**src/rtl/aes_pkg.sv**
```systemverilog
// Shared AES-128 key-schedule definitions: round count, round constants and
// the scheduler state encoding.
package aes_pkg;

    localparam int AES_ROUNDS = 10;

    typedef enum logic [1:0] {
        ST_IDLE,
        ST_EXPAND,
        ST_STREAM
    } ks_state_e;

    // Round constant for the step that produces round key r (r = 1..10).
    function automatic logic [7:0] rcon(input logic [3:0] round);
        case (round)
            4'd1:    return 8'h01;
            4'd2:    return 8'h02;
            4'd3:    return 8'h04;
            4'd4:    return 8'h08;
            4'd5:    return 8'h10;
            4'd6:    return 8'h20;
            4'd7:    return 8'h40;
            4'd8:    return 8'h80;
            4'd9:    return 8'h1b;
            4'd10:   return 8'h36;
            default: return 8'h00;
        endcase
    endfunction

endpackage

```
**src/rtl/key_step_inv.sv**
```systemverilog
// One combinational AES-128 key-schedule step: inverse (K_r -> K_r-1) by
// default, forward (K_r-1 -> K_r) when fwd_i is set. One shared S-box bank.
module key_step_inv (
    input  logic [127:0] key_i,
    input  logic [7:0]   rcon_i,
    input  logic         fwd_i,
    output logic [127:0] key_o
);

    logic [31:0] w0, w1, w2, w3;
    logic [31:0] t1, t2, t3;
    logic [31:0] f0, f1, f2, f3;
    logic [31:0] sb_in, rot, sub, g;

    assign {w0, w1, w2, w3} = key_i;

    // Inverse step recovers the previous w1..w3 first; w3 of the previous
    // key is what feeds RotWord/SubWord in that direction.
    assign t3 = w3 ^ w2;
    assign t2 = w2 ^ w1;
    assign t1 = w1 ^ w0;

    assign sb_in = fwd_i ? w3 : t3;
    assign rot   = {sb_in[23:0], sb_in[31:24]};

    for (genvar i = 0; i < 4; i++) begin : g_sbox
        s_box u_s_box (
            .a_i(rot[8*i +: 8]),
            .y_o(sub[8*i +: 8])
        );
    end

    assign g  = sub ^ {rcon_i, 24'h000000};

    assign f0 = w0 ^ g;
    assign f1 = w1 ^ f0;
    assign f2 = w2 ^ f1;
    assign f3 = w3 ^ f2;

    assign key_o = fwd_i ? {f0, f1, f2, f3} : {f0, t1, t2, t3};

endmodule

```
**src/rtl/s_box.sv**
```systemverilog
// AES forward S-box, purely combinational table lookup.
module s_box (
    input  logic [7:0] a_i,
    output logic [7:0] y_o
);

    localparam logic [7:0] SBOX [256] = '{
        8'h63, 8'h7c, 8'h77, 8'h7b, 8'hf2, 8'h6b, 8'h6f, 8'hc5, 8'h30, 8'h01, 8'h67, 8'h2b, 8'hfe, 8'hd7, 8'hab, 8'h76,
        8'hca, 8'h82, 8'hc9, 8'h7d, 8'hfa, 8'h59, 8'h47, 8'hf0, 8'had, 8'hd4, 8'ha2, 8'haf, 8'h9c, 8'ha4, 8'h72, 8'hc0,
        8'hb7, 8'hfd, 8'h93, 8'h26, 8'h36, 8'h3f, 8'hf7, 8'hcc, 8'h34, 8'ha5, 8'he5, 8'hf1, 8'h71, 8'hd8, 8'h31, 8'h15,
        8'h04, 8'hc7, 8'h23, 8'hc3, 8'h18, 8'h96, 8'h05, 8'h9a, 8'h07, 8'h12, 8'h80, 8'he2, 8'heb, 8'h27, 8'hb2, 8'h75,
        8'h09, 8'h83, 8'h2c, 8'h1a, 8'h1b, 8'h6e, 8'h5a, 8'ha0, 8'h52, 8'h3b, 8'hd6, 8'hb3, 8'h29, 8'he3, 8'h2f, 8'h84,
        8'h53, 8'hd1, 8'h00, 8'hed, 8'h20, 8'hfc, 8'hb1, 8'h5b, 8'h6a, 8'hcb, 8'hbe, 8'h39, 8'h4a, 8'h4c, 8'h58, 8'hcf,
        8'hd0, 8'hef, 8'haa, 8'hfb, 8'h43, 8'h4d, 8'h33, 8'h85, 8'h45, 8'hf9, 8'h02, 8'h7f, 8'h50, 8'h3c, 8'h9f, 8'ha8,
        8'h51, 8'ha3, 8'h40, 8'h8f, 8'h92, 8'h9d, 8'h38, 8'hf5, 8'hbc, 8'hb6, 8'hda, 8'h21, 8'h10, 8'hff, 8'hf3, 8'hd2,
        8'hcd, 8'h0c, 8'h13, 8'hec, 8'h5f, 8'h97, 8'h44, 8'h17, 8'hc4, 8'ha7, 8'h7e, 8'h3d, 8'h64, 8'h5d, 8'h19, 8'h73,
        8'h60, 8'h81, 8'h4f, 8'hdc, 8'h22, 8'h2a, 8'h90, 8'h88, 8'h46, 8'hee, 8'hb8, 8'h14, 8'hde, 8'h5e, 8'h0b, 8'hdb,
        8'he0, 8'h32, 8'h3a, 8'h0a, 8'h49, 8'h06, 8'h24, 8'h5c, 8'hc2, 8'hd3, 8'hac, 8'h62, 8'h91, 8'h95, 8'he4, 8'h79,
        8'he7, 8'hc8, 8'h37, 8'h6d, 8'h8d, 8'hd5, 8'h4e, 8'ha9, 8'h6c, 8'h56, 8'hf4, 8'hea, 8'h65, 8'h7a, 8'hae, 8'h08,
        8'hba, 8'h78, 8'h25, 8'h2e, 8'h1c, 8'ha6, 8'hb4, 8'hc6, 8'he8, 8'hdd, 8'h74, 8'h1f, 8'h4b, 8'hbd, 8'h8b, 8'h8a,
        8'h70, 8'h3e, 8'hb5, 8'h66, 8'h48, 8'h03, 8'hf6, 8'h0e, 8'h61, 8'h35, 8'h57, 8'hb9, 8'h86, 8'hc1, 8'h1d, 8'h9e,
        8'he1, 8'hf8, 8'h98, 8'h11, 8'h69, 8'hd9, 8'h8e, 8'h94, 8'h9b, 8'h1e, 8'h87, 8'he9, 8'hce, 8'h55, 8'h28, 8'hdf,
        8'h8c, 8'ha1, 8'h89, 8'h0d, 8'hbf, 8'he6, 8'h42, 8'h68, 8'h41, 8'h99, 8'h2d, 8'h0f, 8'hb0, 8'h54, 8'hbb, 8'h16
    };

    assign y_o = SBOX[a_i];

endmodule

```
**src/rtl/inv_round_key_seq.sv**
```systemverilog
// Sequential AES-128 decryption key scheduler: expands to round key 10, then
// streams round keys 10..0. Optional replay of the stream via INV_KEY_REPLAY_EN.
module inv_round_key_seq
    import aes_pkg::*;
#(
    parameter int ROUNDS = AES_ROUNDS
) (
    input  logic         clk,
    input  logic         rst,
    input  logic         key_valid,
    output logic         key_ready,
    input  logic [127:0] key_in,
    output logic         rk_valid,
    input  logic         rk_ready,
`ifdef INV_KEY_REPLAY_EN
    input  logic         replay,
`endif
    output logic [127:0] rk_out,
    output logic [3:0]   rk_round,
    output logic         busy
);

    localparam logic [3:0] LAST_ROUND = 4'(ROUNDS);

    ks_state_e    state_q, state_d;
    logic [127:0] key_q, key_d;
    logic [3:0]   round_q, round_d;
    logic [127:0] step_key;
    logic         fwd;
    logic         expand_done;

    // round_q is the expansion counter in EXPAND and the round index in STREAM,
    // so the same register selects rcon for both directions.
    assign fwd         = (state_q == ST_EXPAND);
    assign expand_done = (state_q == ST_EXPAND) && (round_q == LAST_ROUND);

    key_step_inv u_step (
        .key_i (key_q),
        .rcon_i(rcon(round_q)),
        .fwd_i (fwd),
        .key_o (step_key)
    );

`ifdef INV_KEY_REPLAY_EN
    logic [127:0] last_key_q;
    logic         has_key_q;

    always_ff @(posedge clk) begin
        if (rst) begin
            has_key_q <= 1'b0;
        end else if (expand_done) begin
            has_key_q <= 1'b1;
        end
    end

    // NOTE: last_key_q is pure data qualified by has_key_q, so it needs no reset.
    always_ff @(posedge clk) begin
        if (expand_done) begin
            last_key_q <= step_key;
        end
    end
`endif

    // NOTE: every signal gets its default first so no path can infer a latch.
    always_comb begin
        state_d = state_q;
        key_d   = key_q;
        round_d = round_q;
        case (state_q)
            ST_IDLE: begin
                if (key_valid) begin
                    key_d   = key_in;
                    round_d = 4'd1;
                    state_d = ST_EXPAND;
                end
            end
            ST_EXPAND: begin
                key_d = step_key;
                if (round_q == LAST_ROUND) begin
                    state_d = ST_STREAM;
                end else begin
                    round_d = round_q + 4'd1;
                end
            end
            ST_STREAM: begin
                if (rk_ready) begin
                    if (round_q == 4'd0) begin
                        state_d = ST_IDLE;
                    end else begin
                        key_d   = step_key;
                        round_d = round_q - 4'd1;
                    end
                end
            end
            default: state_d = ST_IDLE;
        endcase
`ifdef INV_KEY_REPLAY_EN
        if (replay && has_key_q && (state_q != ST_EXPAND)) begin
            key_d   = last_key_q;
            round_d = LAST_ROUND;
            state_d = ST_STREAM;
        end
`endif
    end

    // NOTE: state registers use non-blocking assignments only.
    always_ff @(posedge clk) begin
        if (rst) begin
            state_q <= ST_IDLE;
            key_q   <= '0;
            round_q <= '0;
        end else begin
            state_q <= state_d;
            key_q   <= key_d;
            round_q <= round_d;
        end
    end

    assign key_ready = (state_q == ST_IDLE) && !rst;
    assign rk_valid  = (state_q == ST_STREAM);
    assign busy      = (state_q != ST_IDLE);
    assign rk_out    = key_q;
    assign rk_round  = round_q;

endmodule

```
**config.mk**
```make
export PLATFORM = ihp-sg13g2
export DESIGN_NAME = inv_round_key_seq
export DESIGN_NICKNAME = d
export VERILOG_FILES = /design/src/rtl/aes_pkg.sv /design/src/rtl/key_step_inv.sv /design/src/rtl/s_box.sv /design/src/rtl/inv_round_key_seq.sv
export SDC_FILE = /design/constraint.sdc
export NUM_CORES = 1
export LEC_CHECK = 0
export BUFFER_PORTS_ARGS = -buffer_cell sg13g2_buf_1
export CAP_MARGIN = 20
export CORE_MARGIN = 20
export CORE_UTILIZATION = 35
export DETAILED_ROUTE_END_ITERATION = 8
export HOLD_SLACK_MARGIN = 0.02
export PLACE_DENSITY_LB_ADDON = 0.2
export SKIP_LAST_GASP = 1
export SYNTH_ARGS = -nofsm -noshare
export SYNTH_HDL_FRONTEND = slang
export SYNTH_SLANG_ARGS = --single-unit
export TNS_END_PERCENT = 50
```
**constraint.sdc**
```tcl
create_clock -name clk -period 2.9 [get_ports clk]
set_input_delay 0.145 -clock clk [delete_from_list [all_inputs] [get_ports clk]]
set_output_delay 0.145 -clock clk [all_outputs]
set_load 0.01 [all_outputs]
```
==> flow_summary.ini, run 1 <==
[die]
dieArea_sq_mm = 0.186
core_area_sq_mm = 0.151
tap_cells = 0
rows = 102
fp.dieH_um = 431
io_pins = 267
start_util = 0.356
chipWidth_um = 431

[layout]
postLayoutCellArea_sq_mm = 0.0634
instances_no_fill = 5833
final_util = 0.421
fillers = 10100
area_delta_synth_final_pct = 18.3
drive_gt1_frac = 0.107
final_nets = 5952

[placed_design]
dp_slack_ns = -0.149
placed_area_sq_mm = 0.0589
dpl.hpwl_um = 187000
gp_congestion = 0.644
placedCellCount = 5587
port_buffers = 266

[drt]
wl_per_cell_um = 39.3
drt_drc_violations_left = 0
detail_route.iter0.violations = 4815
ant_nets = 0
viasPerCell = 7.32
dr.pass1.iters = 5
postRouteWirelength_um = 229000
dr_total_vias = 42700

[grt]
grt_pass1_wl_um = 319000
grt_max_degree = 17
grt_pass1_vias = 39300
overflow = 0
antenna_found_initial = 1
track_usage = 0.152

[synthesis]
synth_comb_area_leader = compound AO/OA/AOI/OAI gates
synthFlopType = dfrbpq_1
avgSynthCellArea_sq_um = 11.3
ys_seq_elements = 142
yosysWarnings = 1
synth_compound_area_frac = 0.343
synth_common_cells = o21ai_1, a21oi_1, nand2_1, nor2_1, buf_1
synthCells = 4740
synth_area_leader_cell = dfrbpq_1
yosys.area_share.simple = 0.279
synth.most_common_cell = o21ai_1
synth_xor_area_frac = 0.0504
synthMuxAreaShare = 0.0238
yosys-top-cells-area = dfrbpq_1, o21ai_1, a221oi_1
yosysSeqAreaShare = 0.130
syn_area_sq_mm = 0.0536
synth_top_area_share = 0.130
synth.distinct_cells = 39

[critical_path]
cp_max_fo = 7
startpoint = state_q[0]$_SDFFE_PP0P_
crit_type = reg -> reg
path_cells = nor2b_2 -> buf_8 -> buf_8 -> o21ai_1 -> buf_2 -> nand2_1 -> buf_1 -> mux2_1 -> o21ai_1 -> o21ai_1 -> nand4_1 -> buf_1 -> nand3_1 -> nand4_1 -> xnor2_1 -> mux2_1 -> a221oi_1
path_common_cell = o21ai_1
crit_required_ns = 3.06
r2r-end = rk_out[4]$_SDFFE_PP0P_
cp_slowest_cell = nand2_1
worstPathArrival_ns = 3.03
endpoint_kind = flop
start_kind = flop
r2r_slack_ns = 0.04
cp-endpoint = rk_out[4]$_SDFFE_PP0P_
r2r_cells = 17
cp_slowest_stage_delay_ns = 0.29
r2r_start = state_q[0]$_SDFFE_PP0P_

[hold_path]
hold_path_startpoint = key_in[53]
whs_path_depth = 3
hp-class = in -> reg

[power_and_ir_drop]
irDropWorstVdd_mv = 13.0
intPower_mw = 14.7
swShare = 0.516
leakagePower_nw = 5710
p_seq_frac = 0.126
power_density_mw_per_mm2 = 478
clkPwrFrac = 0.116
pwr-share-comb = 0.758
netSwitchingPower_mw = 15.6

[clock_tree]
clkTransAtPathRegs_ns = 0.02
cts_tree = done
cts_htree_levels = 5
clock_latency_ns = 0.32
clkSinkCount = 142
clockRootBuffer = buf_16
cts_buffer_depth = 3
cts-buffers-inserted = 49

[timing]
hold_viol = 0
fin_crit_ns = 2.86
drv_fanout = 1
finClkSkew_ns = 0.0238
setup_viol = 0
finalCritPeriodShare = 0.988
fin_ws_ns = 0.0354
worstMarginPinSlew_ns = 0.587
grt_setup_unrepaired = true
timing.slew.headroom = 0.766
timing.final.max_slew_violations = 0
fmax_mhz = 349

[flow_run]
cap_violations = 0

[run_status]
violations = fanout limit
outcome = finished, violations left
[worst min-delay path by stage]
| stage | end | slack, ns |
|---|---|---|
| after floorplan | rk_out[13]$_SDFFE_PP0P_ | 0.25 |
| after global placement | rk_out[116]$_SDFFE_PP0P_ | 0.33 |
| after detailed placement | rk_out[48]$_SDFFE_PP0P_ | 0.33 |
| after CTS | rk_out[122]$_SDFFE_PP0P_ | 0.05 |
| after global routing | rk_out[122]$_SDFFE_PP0P_ | 0.06 |
| final | rk_out[53]$_SDFFE_PP0P_ | 0.10 |
[power by group through the flow]
stage                     sequential, mW  clock (mW)  combinational (mW)
after detailed placement            3.83           0                21.1
after CTS                           3.81        3.52                21.3
after global routing                3.88        3.63                24.2
after global placement              3.82           0                21.3
final                               3.82        3.51                23.0
after floorplan                     3.49           0                14.3
[state kept, by name, indices dropped and copies added (netlist names)]
name and flops:
rk_out 128, rk_round 4, state_q 2, u_step.rcon_i 8
[per-stage QoR]
step,TNS (ns),power (mW),hold WS [ns]
after floorplan,0,17.7,0.255
after global placement,-0.133,25.1,0.332
after detailed placement,-0.264,25.0,0.335
after CTS,-0.0441,28.6,0.0477
after global routing,-0.817,31.7,0.0560
final,0,30.3,0.101
[critical path, delay by kind of cell, from the launching register on]
kind	cells	cell delay (ns)
and+or+nand+nor	5	0.89
buffers and inverters	5	0.62
muxes	2	0.32
DFF	1	0.18
xor gates and xnor gates	1	0.15
AOI/OAI and AO/OA	4	0.53
[placed cells by master (no fill, tap or decap), types with 13 or more instances in the layout]
| cell type | Yosys | layout |
|---|---|---|
| nor2_2 | 20 | 33 |
| buf_8 | 73 | 100 |
| nor2b_1 | 49 | 48 |
| dfrbpq_1 | 142 | 141 |
| inv_1 | 116 | 129 |
| nor3_2 | 11 | 18 |
| and4_1 | 29 | 28 |
| xnor2_1 | 136 | 136 |
| buf_2 | 242 | 269 |
| nand3b_1 | 33 | 33 |
| xor2_1 | 50 | 50 |
| nor2_1 | 359 | 346 |
| and3_1 | 25 | 24 |
| and2_1 | 90 | 79 |
| tiehi | 1 | 142 |
| buf_16 | 4 | 50 |
| or3_1 | 25 | 25 |
| a221oi_1 | 281 | 281 |
| buf_1 | 301 | 1216 |
| a21o_1 | 112 | 110 |
| or4_1 | 14 | 14 |
| nor4_2 | 11 | 13 |
| nand2b_1 | 65 | 64 |
| nand2_1 | 396 | 383 |
| mux2_1 | 64 | 64 |
| a22oi_1 | 239 | 239 |
| buf_4 | 168 | 84 |
| nand4_1 | 81 | 81 |
| nor4_1 | 64 | 62 |
| or2_1 | 44 | 43 |
| nor3_1 | 148 | 141 |
| nand2_2 | 12 | 25 |
| a21oi_1 | 407 | 404 |
| o21ai_1 | 715 | 715 |
| nand3_1 | 201 | 201 |
[area by class of cell]
cell class	instances	area, sq um	share of cell area
Tie cell	142	1030	0.0162
Clock inverter	14	76.2	0.00120
Antenna cell	1	5.44	0.0000858
Sequential cell	142	6960	0.110
Multi-Input combinational cell	3693	37500	0.592
Clock buffer	49	2220	0.0350
Timing Repair Buffer	1676	15000	0.236
Inverter	116	633	0.00998
[kinds of logic after synthesis]
kind of cell    after synthesis
compound gates             1761
xor+xnor                    186
buf+inv                     904
flops                       142
mux                          67
other cells                   1
simple gates               1679
[layer usage]
layer | up-vias | part of all wire | track usage | routed length (um)
Metal4 | 298 | 0.12 | 0.0225 | 26900
Metal1 | 19100 | - | - | -
Metal2 | 20000 | 0.38 | 0.314 | 88000
Metal3 | 3285 | 0.48 | 0.267 | 109000
Metal5 | - | 0.023 | 0.00915 | 5310
[what timing repair did]
item                                    CTS  global route
resized for setup                         5           174
hold buffers                              6             0
endpoints found under the setup margin   17           106
pin swaps                                 7           126
setup buffers                            11           169
hold endpoints to repair                  6             0
(Power assumes the default switching activity.)
==> run 2, diff against run 1 <==
Settings changed: REMOVE_ABC_BUFFERS set to 1.
==> run 2 against run 1 <==
  * The flow still finishes with violations (fanout limit)
  * Global-route usage is 0.49 points lower
  * Clock power barely moved
  * Flip-flop and latch count did not move
  * Routed wire length down 4.0%
  * Setup slack worse by 0.015 ns
  * Hold slack improved by 0.045 ns
  * Non-clock buffer count fell by 141
  * Power decreased by 5.7%
  * Critical path depth fell by 2
  * Register-to-register slack lost 0.02 ns
  * Utilization shrank 1.1 points
  * Clock-buffer cell count unchanged
  * Critical path type unchanged
  * Largest power group unchanged
==> flow_summary.ini, run 2 (synthesis gave the netlist of run 1 again) <==
[hold_path]
hold_path_startpoint = key_in[94]
whs_path_depth = 5
hp-class = in -> reg
whs_endpoint = rk_out[94]$_SDFFE_PP0P_

[grt]
grt_pass1_vias = 39100
antenna_found_initial = 0
track_usage = 0.147
overflow = 0
grt_max_degree = 17
grt_pass1_wl_um = 311000

[clock_tree]
cts_htree_levels = 5
cts_buffer_depth = 3
cts_tree = done
clkSinkCount = 142
clkTransAtPathRegs_ns = 0.02
clock_latency_ns = 0.35
cts-buffers-inserted = 49
clockRootBuffer = buf_16

[run_status]
outcome = finished, violations left
violations = fanout limit

[drt]
wl_metal2_um = 89600
wl_per_cell_um = 38.7
drt_drc_violations_left = 0
metal3_length_um = 100000
wl_metal4_um = 26800
detail_route.iter0.violations = 4592
dr_total_vias = 42100
postRouteWirelength_um = 220000
viasPerCell = 7.41
ant_nets = 0
dr.pass1.iters = 5

[layout]
mostFrequentLayoutCell = buf_1
n_antenna_cell = 0
largest_register_ffs = 128
layout_common_cells = buf_1, o21ai_1, a21oi_1
drive_gt1_frac = 0.0792
final_nets = 5811
area_delta_synth_final_pct = 15.2

[power_and_ir_drop]
irDropWorstVdd_mv = 10.8
leakagePower_nw = 5780
p_total_mw = 28.6
power_density_mw_per_mm2 = 463

[placed_design]
dpl.hpwl_um = 179000
port_buffers = 266
dp_slack_ns = -0.0839
gp_congestion = 0.670

[critical_path]
endpoint_kind = flop
cp_slowest_stage_delay_ns = 0.24
start_kind = flop
r2r_start = state_q[0]$_SDFFE_PP0P_
path_common_cell = a21o_1
cp_max_fo = 8
r2r-end = rk_out[4]$_SDFFE_PP0P_
cp_slowest_cell = a22oi_1
path_cells = nor2b_2 -> buf_8 -> buf_2 -> o21ai_1 -> buf_1 -> a22oi_1 -> a21o_1 -> a221oi_1 -> a21o_1 -> a21o_1 -> a21o_1 -> nand4_1 -> xnor2_1 -> mux2_1 -> a221oi_1
cp_top_family = compound AO/OA/AOI/OAI gates
r2r_cells = 15
cp.buffers_inverters = 3
crit_type = reg -> reg
r2r_slack_ns = 0.02
crit_required_ns = 3.09
worstPathArrival_ns = 3.07

[timing]
fmax_mhz = 347
fin_ws_ns = 0.0200
timing.final.max_slew_violations = 0
fin_crit_ns = 2.88
drv_fanout = 1
worstMarginPinSlew_ns = 0.640
timing.slew.headroom = 0.745
setup_viol = 0
hold_viol = 0
finalCritPeriodShare = 0.993
finClkSkew_ns = 0.0446
grt_setup_unrepaired = true

[die]
io_pins = 267
rows = 102
tap_cells = 0
dieArea_sq_mm = 0.186
core_area_sq_mm = 0.151
start_util = 0.356
chipWidth_um = 431
fp.dieH_um = 431

[flow_run]
cap_violations = 0
[run 2: area by class of cell]
| type | instances | area (sq um) |
|---|---|---|
| timing repair buffer | 1535 | 13500 |
| inverter | 116 | 631 |
| fill | 10200 | 89000 |
| sequential | 142 | 6960 |
| multi-input combinational | 3693 | 37400 |
| tie | 142 | 1030 |
| clock buffer | 49 | 2220 |
| clock inverter | 14 | 76.2 |
[run 2: layer usage]
layer	vias up	share of wire	track usage
Metal1	18800	-	-
Metal2	19700	0.41	0.327
Metal3	3348	0.46	0.245
Metal4	253	0.12	0.0196
Metal5	-	0.016	0.00498
[run 2: timing repair]
item,in CTS,in global routing
pin swaps,7,34
hold buffers,14,65
endpoints found under the setup margin,22,68
gates resized for setup,6,49
setup buffers,14,56
hold endpoints to repair,14,65
[run 2: per-stage QoR]
step	utilization	cells	hold WS (ns)	cell area [sq um]	setup TNS (ns)
final	0.410	5691	0.146	61800	0
after global placement	0.380	5479	0.331	57400	-0.251
after CTS	0.398	5570	0.0202	60100	-0.0643
after floorplan	-	4093	0.198	45900	-450.97
after detailed placement	0.380	5479	0.330	57400	-0.594
after global routing	0.410	5691	0.0152	61800	-0.162
[run 2: worst max path at each step]
stage | from | endpoint | cells past startpoint
global route | state_q[0]$_SDFFE_PP0P_ | rk_out[49]$_SDFFE_PP0P_ | 19
detailed placement | state_q[0]$_SDFFE_PP0P_ | rk_out[11]$_SDFFE_PP0P_ | 19
floorplan | state_q[0]$_SDFFE_PP0P_ | rk_out[30]$_SDFFE_PP0P_ | 9
finish | state_q[0]$_SDFFE_PP0P_ | rk_out[4]$_SDFFE_PP0P_ | 15
CTS | state_q[0]$_SDFFE_PP0P_ | rk_out[11]$_SDFFE_PP0P_ | 17
global placement | state_q[0]$_SDFFE_PP0P_ | rk_out[11]$_SDFFE_PP0P_ | 19
[run 2: where the power goes]
part / total, mW / internal, mW / switching, mW
logic: 21.3 / 7.85 / 13.5
clock network: 3.50 / 2.46 / 1.03
registers: 3.77 / 3.26 / 0.512
[run 2: tightest hold or removal path, cell delays in order]
cell and delay (ns):
buf_1 0.06, inv_1 0.03, a22oi_1 0.06, nand2_1 0.06, o21ai_1 0.06
